### src/rtl/dsm_dac_sample_sequencer.sv
// Sample sequencer feeding a 2nd-order delta-sigma modulator: input FIFO, clk_en divider, OSR hold, underrun zero-fill.
// Define DSM_SEQ_UNDERRUN_COUNT_EN for a saturating underrun counter; s_ready is !full of the registered level.
module dsm_dac_sample_sequencer #(
  parameter int WIDTH      = 16,
  parameter int FIFO_DEPTH = 4,
  parameter int CLK_DIV    = 4,
  parameter int OSR        = 64,
  parameter int PRELOAD    = 2
) (
  input  logic                        clk,
  input  logic                        rst,
  input  logic                        enable,
  input  logic [WIDTH-1:0]            s_data,
  input  logic                        s_valid,
  output logic                        s_ready,
  output logic [WIDTH-1:0]            dsm_in,
  output logic                        clk_en,
  output logic                        sample_tick,
  output logic                        underrun,
  output logic                        running,
  output logic [$clog2(FIFO_DEPTH):0] fifo_level
`ifdef DSM_SEQ_UNDERRUN_COUNT_EN
  ,
  input  logic                        clr_count,
  output logic [15:0]                 underrun_count
`endif
);

  localparam int AW = $clog2(FIFO_DEPTH);
  localparam int LW = AW + 1;
  localparam int DW = (CLK_DIV > 1) ? $clog2(CLK_DIV) : 1;
  localparam int OW = $clog2(OSR);

  typedef enum logic [1:0] {
    IDLE,
    RUN,
    UNDR
  } state_t;

  state_t           state, state_nxt;
  logic [DW-1:0]    div_cnt, div_nxt;
  logic [OW-1:0]    osr_cnt, osr_nxt;
  logic [WIDTH-1:0] dsm_nxt;
  logic             clk_en_nxt, tick_nxt, urun_nxt;
  logic             push, pop, boundary;

  logic [WIDTH-1:0] mem [FIFO_DEPTH];
  logic [AW-1:0]    wr_ptr, rd_ptr;
  logic [WIDTH-1:0] head;

  // Acceptance looks only at the registered level, so a same-cycle pop never frees a slot.
  assign s_ready  = (fifo_level != LW'(FIFO_DEPTH));
  assign push     = s_valid && s_ready;
  assign head     = mem[rd_ptr];
  assign running  = (state != IDLE);
  assign boundary = clk_en && (osr_cnt == OW'(OSR - 1));

  always_ff @(posedge clk or posedge rst) begin
    if (rst) begin
      wr_ptr     <= '0;
      rd_ptr     <= '0;
      fifo_level <= '0;
    end else begin
      if (push) wr_ptr <= wr_ptr + AW'(1);
      if (pop)  rd_ptr <= rd_ptr + AW'(1);
      fifo_level <= fifo_level + LW'(push) - LW'(pop);
    end
  end

  always_ff @(posedge clk) begin
    if (push) mem[wr_ptr] <= s_data;
  end

  always_comb begin
    state_nxt = state;
    div_nxt   = '0;
    osr_nxt   = '0;
    dsm_nxt   = dsm_in;
    tick_nxt  = 1'b0;
    urun_nxt  = 1'b0;
    pop       = 1'b0;
    case (state)
      IDLE: begin
        dsm_nxt = '0;
        if (enable && (fifo_level >= LW'(PRELOAD))) begin
          state_nxt = RUN;
          dsm_nxt   = head;
          pop       = 1'b1;
          tick_nxt  = 1'b1;
        end
      end
      default: begin
        if (!enable) begin
          // Disable wins over a coinciding boundary; the partial sample is dropped.
          state_nxt = IDLE;
          dsm_nxt   = '0;
        end else begin
          div_nxt = (div_cnt == DW'(CLK_DIV - 1)) ? '0 : div_cnt + DW'(1);
          osr_nxt = osr_cnt;
          if (clk_en) osr_nxt = (osr_cnt == OW'(OSR - 1)) ? '0 : osr_cnt + OW'(1);
          if (boundary) begin
            if (state == RUN) begin
              if (fifo_level != '0) begin
                dsm_nxt  = head;
                pop      = 1'b1;
                tick_nxt = 1'b1;
              end else begin
                dsm_nxt   = '0;
                urun_nxt  = 1'b1;
                tick_nxt  = 1'b1;
                state_nxt = UNDR;
              end
            end else if (fifo_level >= LW'(PRELOAD)) begin
              dsm_nxt   = head;
              pop       = 1'b1;
              tick_nxt  = 1'b1;
              state_nxt = RUN;
            end
          end
        end
      end
    endcase
    // Registered strobe mirrors div_cnt == CLK_DIV-1 of the upcoming cycle.
    clk_en_nxt = (state_nxt != IDLE) && (div_nxt == DW'(CLK_DIV - 1));
  end

  always_ff @(posedge clk or posedge rst) begin
    if (rst) begin
      state       <= IDLE;
      div_cnt     <= '0;
      osr_cnt     <= '0;
      clk_en      <= 1'b0;
      dsm_in      <= '0;
      sample_tick <= 1'b0;
      underrun    <= 1'b0;
    end else begin
      state       <= state_nxt;
      div_cnt     <= div_nxt;
      osr_cnt     <= osr_nxt;
      clk_en      <= clk_en_nxt;
      dsm_in      <= dsm_nxt;
      sample_tick <= tick_nxt;
      underrun    <= urun_nxt;
    end
  end

`ifdef DSM_SEQ_UNDERRUN_COUNT_EN
  always_ff @(posedge clk or posedge rst) begin
    if (rst) begin
      underrun_count <= '0;
    end else if (clr_count) begin
      underrun_count <= '0;
    end else if (underrun && (underrun_count != 16'hFFFF)) begin
      underrun_count <= underrun_count + 16'd1;
    end
  end
`endif

endmodule

### config.mk
export PLATFORM = ihp-sg13g2
export DESIGN_NAME = dsm_dac_sample_sequencer
export DESIGN_NICKNAME = d
export VERILOG_FILES = /design/src/rtl/dsm_dac_sample_sequencer.sv
export SDC_FILE = /design/constraint.sdc
export NUM_CORES = 1
export LEC_CHECK = 0
export BUFFER_PORTS_ARGS = -buffer_cell sg13g2_buf_2
export CORE_UTILIZATION = 40
export CTS_BUF_LIST = sg13g2_buf_4 sg13g2_buf_8
export CTS_CLUSTER_SIZE = 4
export DETAILED_ROUTE_END_ITERATION = 8
export HOLD_SLACK_MARGIN = 0.08
export MAX_ROUTING_LAYER = Metal4
export PLACE_DENSITY = 0.66
export SLEW_MARGIN = 20
export SYNTH_ARGS = -nofsm -noshare
export SYNTH_HDL_FRONTEND = slang
export SYNTH_SLANG_ARGS = --single-unit
### constraint.sdc
create_clock -name clk -period 1.6 [get_ports clk]
set_input_delay 0.16 -clock clk [delete_from_list [all_inputs] [get_ports clk]]
set_output_delay 0.16 -clock clk [all_outputs]
set_load 0.1 [all_outputs]
Word-level counts from Yosys, hierarchy flattened
Memory sizes are Yosys's and may differ from the RTL's.
Cells that the tools add are included.
Storage, ports and cells
  register bits after elaboration: 36
  RAM bits: 64
  bits of input ports: 20
  output and inout bits: 24
  memories kept: 1
Memories
  mem: depth 4, width 16, rd ports 1, clocked after memory_dff 0, wr ports 1, RTL line 47  | logic [WIDTH-1:0] mem [FIFO_DEPTH];
Operators by class
  $add $sub $neg: 6
  order comparisons: 1
  eq/ne operators: 8
  mux-type cells: 39
  reductions and logical operators: 9
Operators with widths (number)
  2-to-1 mux 16 bit: 7
  2-to-1 mux 6 bit: 4
  2-to-1 mux 2 bit: 10
  2-to-1 mux 1 bit: 18
  adder 2 x 1 -> 2 bit (second input constant): 3
  adder 6 x 1 -> 6 bit (second input constant): 1
  equality test 6 bit (second input constant): 1
  != test 3 x 1 -> 1 bit (second input constant): 2
  equality test 2 bit (second input constant): 2
  logical AND 1 bit: 4
  != test 4 x 1 -> 1 bit (second input constant): 1
  nonzero test 2 bit: 2
  adder 3 x 1 -> 3 bit: 1
  greater-or-equal comparator 3 x 2 -> 1 bit (second input constant): 1
  != test 3 bit (second input constant): 1
  nonzero test 3 bit: 1
  subtractor 3 x 1 -> 3 bit: 1
  equality test 2 x 1 -> 1 bit (second input constant): 1
  zero test 2 bit: 1
  AND reduction 2 bit: 1

Logic depth before layout (Yosys ltp)
Gate-level depths: netlist (run 1).
  depth after elaboration: 8
  mapped depth: 7
  mapped depth without buffers: 5

Worst setup path before layout (run 1)
OpenSTA, ideal clock, no wires.
  path kind: register to register
  start: reg fifo_level[0]
  end: mem mem[0][10]
  library setup time: 0.123 ns
  arrival: 1.447 ns
  data required time: 1.477 ns
  slack: 0.031 ns
  stages on the path, launching flop included: 8
  buffers on the path: 2
  period minus slack after synthesis: 1.569 ns
  cell sequence: dfrbpq_1 -> buf_8 -> nor2_2 -> a21oi_2 -> inv_2 -> nor3_2 -> buf_8 -> mux2_2
Between the ends
  cells in the longest elaborated chain, start to end: 4
Ends and longest elaborated chain
  start: declaration: RTL line 21  | output logic [$clog2(FIFO_DEPTH):0] fifo_level
  start signal: assignment: RTL line 66  | fifo_level <= fifo_level + LW'(push) - LW'(pop);
  != test 3 bit: RTL line 52  | assign s_ready = (fifo_level != LW'(FIFO_DEPTH));
  logical AND 1 bit: RTL line 53  | assign push = s_valid && s_ready;
  2-to-1 mux 1 bit: RTL line 71  | if (push) mem[wr_ptr] <= s_data;
  2-to-1 mux 1 bit (not written as such): RTL line 71
  end: declaration: RTL line 47
No other way between the ends.

Worst setup path after layout (run 1)
  start: reg clk_en
  end: reg dsm_in[4]
Between the ends
  cells in the longest elaborated chain, start to end: 3
Ends and longest elaborated chain
  start: declaration: RTL line 17  | output logic clk_en,
  start signal: assignment: RTL line 140  | clk_en <= clk_en_nxt;
  logical AND 1 bit: RTL line 56  | assign boundary = clk_en && (osr_cnt == OW'(OSR - 1));
  != test 3 x 1 -> 1 bit (no source line)
  AND reduction 2 bit (no source line)
  end signal: assignment: RTL line 141  | dsm_in <= dsm_nxt;
  end: declaration: RTL line 16  | output logic [WIDTH-1:0] dsm_in,
No other way between the ends.
A chain may end at the register's enable or synchronous reset.

==> results of run 1 <==
[registers in the layout (all words and copies together), names as in the netlist]
signal       flops
sample_tick      1
osr_cnt          6
clk_en           1
underrun         1
rd_ptr           2
mem             64
dsm_in          16
wr_ptr           2
fifo_level       3
state            2
div_cnt          2
[cell families after synthesis]
family / share of synthesized area
xor gates and xnor gates: 0.0232
and+or+nand+nor: 0.0793
muxes: 0.221
AOI/OAI and AO/OA: 0.0397
DFF: 0.602
buffers and inverters: 0.0341
other: 0.000891
[synth_stat cells, drive strengths merged]
library cell / instances
xor2: 6
dfrbpq: 100
or2: 4
nor2: 17
and3: 1
inv: 7
a21o: 3
a221oi: 1
a21oi: 7
tiehi: 1
mux2: 64
nand3b: 1
nand4: 2
xnor2: 7
nand3: 6
o21ai: 21
buf: 18
nand2b: 1
and2: 2
nor2b: 1
nor3: 4
mux4: 16
nand2: 41
a22oi: 1
[power by group through the flow]
stage	registers, mW	clock network [mW]	logic (mW)
after global placement	5.29	0	2.70
after floorplan	5.61	0	1.83
after global routing	5.35	1.54	2.91
final	5.26	1.41	2.71
after detailed placement	5.30	0	2.73
after CTS	5.27	1.44	2.75
[stage by stage]
step	total power [mW]	hold WS (ns)	setup slack [ns]
final	9.38	0.143	0.215
after global placement	7.99	0.264	0.280
after detailed placement	8.04	0.271	0.205
after CTS	9.46	0.132	0.199
after floorplan	7.45	0.253	0.0305
after global routing	9.80	0.123	0.0249
[metal layers]
metal | up-vias | GRT usage | share of wire
Metal5 | - | - | 0
Metal4 | 0 | 0 | 0.0083
Metal3 | 23 | 0.0882 | 0.44
Metal2 | 1217 | 0.145 | 0.55
Metal1 | 1476 | - | -
[path summary, 6_finish.rpt]
| path | slack (ns) | from | endpoint | depth (start not counted) |
|---|---|---|---|---|
| min reg2reg | 0.28 | div_cnt[0] | div_cnt[0] | 1 |
| max reg2reg | 0.22 | clk_en | dsm_in[4] | 7 |
| min in group asynchronous | 0.17 | rst | div_cnt[1] | 2 |
| max | 0.22 | clk_en | dsm_in[4] | 7 |
| max in group asynchronous | 0.96 | rst | fifo_level[1] | 4 |
| min | 0.14 | s_data[10] | mem[3][10] | 2 |
[cell type report]
class | instances | area, sq um | area share
sequential | 100 | 4900 | 0.516
tie | 64 | 464 | 0.0490
clock buffer | 17 | 401 | 0.0423
timing repair buffer | 73 | 659 | 0.0694
inverter | 7 | 39.9 | 0.00421
multi-input combinational | 206 | 2960 | 0.312
clock inverter | 12 | 65.3 | 0.00689
[worst reg2reg max path: cells and delay by family (launching register included)]
family	cells	stage delay, ns
AND/OR/NAND/NOR	3	0.55
flip-flops	1	0.22
buffers and inverters	2	0.31
AO/OA/AOI/OAI	2	0.18
==> impl_metrics.env, run 1 <==
export IMPL_drt_iter0_drc=106
export IMPL_ys_top_cells_by_area="dfrbpq_1, mux2_1, mux4_1"
export IMPL_min_path_type="input pin to flop"
export IMPL_routed_wl_microns=12400
export IMPL_grt_pass1_wl_microns=19800
export IMPL_remaining_drc_errors=0
export IMPL_final_area_sq_um=9490
export IMPL_layout_drive_gt1_share=0.188
export IMPL_p_leak_nw=708
export IMPL_critPathArrivalTime_ns=1.49
export IMPL_p_per_area_nw_per_um2=989
export IMPL_crit_chain="nand4_1, nor3_1, o21ai_1, buf_1, buf_1, nand2_1, o21ai_1"
export IMPL_tightest_slew_ns=0.414
export IMPL_status="complete, but fails checks"
export IMPL_final_common_cell="dfrbpq_1"
export IMPL_finalSetupViolCount=0
export IMPL_rows=37
export IMPL_fin_skew_ns=0.00301
export IMPL_postCtsHoldBufs=0
export IMPL_critPathKind="flop to flop"
export IMPL_cts_buffers=17
export IMPL_start_util=0.410
export IMPL_wl_metal3_microns=5490
export IMPL_dieArea_sq_um=31600
export IMPL_die_w_microns=178
export IMPL_cp_required_ns=1.71
export IMPL_gr_total_overflow=0
export IMPL_maxSlewViolCount=0
export IMPL_clk_pin_slew_ns=0.03
export IMPL_postCtsResizedCells=0
export IMPL_path_max_fanout=8
export IMPL_wl_metal2_microns=6830
export IMPL_fin_setup_tns_ns=0
export IMPL_htree_levels=4
export IMPL_wl_per_cell_microns=25.9
export IMPL_dp_cells=450
export IMPL_ys_seq_area_frac=0.602
export IMPL_internal_power_mw=7.02
export IMPL_core_sq_um=19900
export IMPL_portBuffers=43
export IMPL_postSynthCellCount=332
export IMPL_clockBufferDepth=2
export IMPL_placed_area_sq_um=9020
export IMPL_antenna_left=0
export IMPL_crit_slowest_cell="nand4_1"
export IMPL_routed_wl_metal4_microns=103
export IMPL_ys_ff_latch=100
export IMPL_start_kind="flop"
export IMPL_clock_latency_ns=0.23
export IMPL_hold_viol=0
export IMPL_grt_max_degree=17
export IMPL_postLayoutCoreUtil=0.477
export IMPL_p_clk_frac=0.150
export IMPL_grt_pass1_vias=3005
export IMPL_route_vias_total=2716
export IMPL_clock_fmax_ghz=0.722
export IMPL_antenna_found_initial=0
export IMPL_period_needed_ns=1.38
export IMPL_finalNetCount=489
export IMPL_power_frac_comb=0.289
export IMPL_grt_setup_unrepaired="no"
export IMPL_ir_drop_mv=9.76
export IMPL_place_congestion=0.563
export IMPL_cts_tree="built"
export IMPL_period_share=0.865
export IMPL_crit_buf_inv=2
export IMPL_power_frac_seq=0.560
export IMPL_area_growth_pct=16.5
export IMPL_synth_top_area_share=0.602
export IMPL_firstDrtPassIters=4
export IMPL_insertedDiodeCount=0
export IMPL_synth_area_sq_um=8140
export IMPL_violations="fanout limit"
export IMPL_stdcell_count=479
export IMPL_cp_top_family="simple AND/OR/NAND/NOR gates"
export IMPL_slew_headroom=0.835
export IMPL_fp_dieH_microns=178
export IMPL_dp_final_hpwl_microns=9410
export IMPL_cts_setup_buffers=0
export IMPL_num_tap_cells=0
export IMPL_avgSynthCellArea_sq_um=24.5
export IMPL_end_kind="flop"
export IMPL_viasPerCell=5.67
export IMPL_ys_types=32
export IMPL_drv_fanout=1
export IMPL_ios=44
export IMPL_yosysWarningCount=1
export IMPL_fillCellCount=1113
export IMPL_clock_sinks=100
export IMPL_yosysTopAreaCell="dfrbpq_1"
export IMPL_final_cell_mix="dfrbpq_1, tiehi, buf_2"
export IMPL_drv_cap=0
export IMPL_track_usage=0.0785
export IMPL_root_buffer="buf_8"
export IMPL_cpPeakStageDelay_ns=0.27
export IMPL_power_switching_mw=2.36
export IMPL_switching_share=0.252
(Power assumes the default switching activity.)
==> run 2, diff against run 1 <==
- CORE_UTILIZATION: 40 -> 55
- PLACE_DENSITY: 0.66 -> 0.85
- SKIP_CTS_REPAIR_TIMING: unset -> 1
- SLEW_MARGIN: 20 -> 15
==> impl_metrics.env, run 2 (synthesized netlist as in run 1, its figures left out) <==
export IMPL_status="complete, but fails checks"
export IMPL_violations="fanout limit"
export IMPL_p_per_area_nw_per_um2=966
export IMPL_grt_pass1_wl_microns=19600
export IMPL_power_frac_comb=0.294
export IMPL_holdPathStages=4
export IMPL_top_register="mem"
export IMPL_min_to="fifo_level[2]"
export IMPL_clock_latency_ns=0.34
export IMPL_critPathKind="flop to flop"
export IMPL_dieArea_sq_um=24500
export IMPL_fp_dieH_microns=157
export IMPL_cp_required_ns=1.81
export IMPL_internal_power_mw=6.97
export IMPL_viasPerCell=5.71
export IMPL_clock_sinks=100
export IMPL_start_util=0.574
export IMPL_clockBufferDepth=2
export IMPL_power_switching_mw=2.38
export IMPL_clk_pin_slew_ns=0.04
export IMPL_critPathArrivalTime_ns=1.60
export IMPL_period_share=0.869
export IMPL_dp_final_hpwl_microns=8990
export IMPL_fin_setup_tns_ns=0
export IMPL_place_congestion=0.589
export IMPL_die_w_microns=157
export IMPL_path_max_fanout=8
export IMPL_period_needed_ns=1.39
export IMPL_core_sq_um=14200
export IMPL_grt_setup_unrepaired="no"
export IMPL_antenna_left=0
export IMPL_hold_path_startpoint="s_valid"
export IMPL_cts_tree="built"
export IMPL_grt_pass1_vias=3033
export IMPL_reg_top3="mem (64), dsm_in (16), osr_cnt (6)"
export IMPL_ios=44
export IMPL_root_buffer="buf_4"
export IMPL_layout_drive_gt1_share=0.171
export IMPL_fin_skew_ns=0.00462
export IMPL_power_frac_seq=0.556
export IMPL_slew_headroom=0.841
export IMPL_p_clk_frac=0.150
export IMPL_r2r_end="dsm_in[4]"
export IMPL_remaining_drc_errors=0
export IMPL_dp_cells=446
export IMPL_min_path_type="input pin to flop"
export IMPL_finalSetupViolCount=0
export IMPL_cts_buffers=17
export IMPL_ir_drop_mv=10.7
export IMPL_switching_share=0.254
export IMPL_p_leak_nw=351
export IMPL_route_vias_total=2811
export IMPL_end_kind="flop"
export IMPL_timing_reg2reg_setup_slack_ns=0.21
export IMPL_area_growth_pct=18.9
export IMPL_rows=31
export IMPL_antenna_found_initial=0
export IMPL_drt_iter0_drc=112
export IMPL_routed_wl_microns=12400
export IMPL_hold_viol=0
export IMPL_drv_fanout=1
export IMPL_rr_worst_depth=5
export IMPL_num_tap_cells=0
export IMPL_grt_max_degree=17
export IMPL_startpoint="clk_en"
export IMPL_final_common_cell="dfrbpq_1"
export IMPL_start_kind="flop"
export IMPL_stdcell_count=492
export IMPL_clock_fmax_ghz=0.719
export IMPL_largest_reg_flops=64
export IMPL_insertedDiodeCount=0
export IMPL_htree_levels=4
export IMPL_rr_startpoint="clk_en"
export IMPL_fin_total_pwr_mw=9.35
export IMPL_firstDrtPassIters=4
export IMPL_tightest_slew_ns=0.398
export IMPL_gr_total_overflow=0
export IMPL_portBuffers=43
export IMPL_final_cell_mix="dfrbpq_1, tiehi, mux2_1"
export IMPL_wl_per_cell_microns=25.2
export IMPL_track_usage=0.0989
export IMPL_drv_cap=0
export IMPL_finalNetCount=502
export IMPL_maxSlewViolCount=0
[run 2: changes by cell type in the layout (fill, tap and decap cells not counted)]
cell / before / now
buf_8: 19 / 16
buf_1: 21 / 23
buf_2: 49 / 46
dlygate4sd3_1: 0 / 17
[run 2: stage by stage]
step / util / cell area, sq um / hold WS, ns / worst slack (ns)
2_1_floorplan: - / 8600 / 0.253 / 0.0305
3_3_place_gp: 0.631 / 8940 / 0.264 / 0.252
3_5_place_dp: 0.631 / 8940 / 0.269 / 0.192
4_1_cts: 0.663 / 9400 / 0.0234 / 0.183
5_1_grt: 0.683 / 9680 / 0.0854 / 0.0171
6_report: 0.683 / 9680 / 0.101 / 0.209
[run 2: how the worst max path moves through the flow]
stage	cells past startpoint	slack, ns	endpoint
after floorplan	7	0.03	mem[0][10]
after global placement	6	0.25	dsm_in[9]
after detailed placement	6	0.19	dsm_in[4]
after CTS	6	0.18	dsm_in[10]
after global routing	5	0.02	dsm_in[10]
final	5	0.21	dsm_in[4]
[run 2: layout make-up]
type | count | area, sq um
flip-flops and latches | 100 | 4900
multi-input cells | 206 | 2960
tie cells | 64 | 464
clock buffers | 17 | 392
repair buffers | 86 | 862
inverters | 7 | 39.9
fillers | 606 | 4490
clock inverters | 12 | 65.3
[run 2: critical path, cell delays in order, from the launching register on]
cell and delay (ns):
dfrbpq_1 0.23, nand4_1 0.28, nor3_1 0.19, o21ai_1 0.25, buf_1 0.19, o21ai_1 0.11
[run 2: routing by layer]
layer / global-route usage / wire (microns) / vias to the layer above
Metal5: - / 0 / -
Metal4: 0 / 116 / 0
Metal3: 0.112 / 5400 / 21
Metal2: 0.181 / 6880 / 1281
Metal1: - / - / 1509
[run 2: power groups by stage]
stage,logic [mW],clock network (mW),registers [mW]
finish,2.75,1.40,5.20
global route,2.94,1.51,5.30
CTS,2.73,1.41,5.21
detailed placement,2.72,0,5.24
global placement,2.66,0,5.21
floorplan,1.83,0,5.61
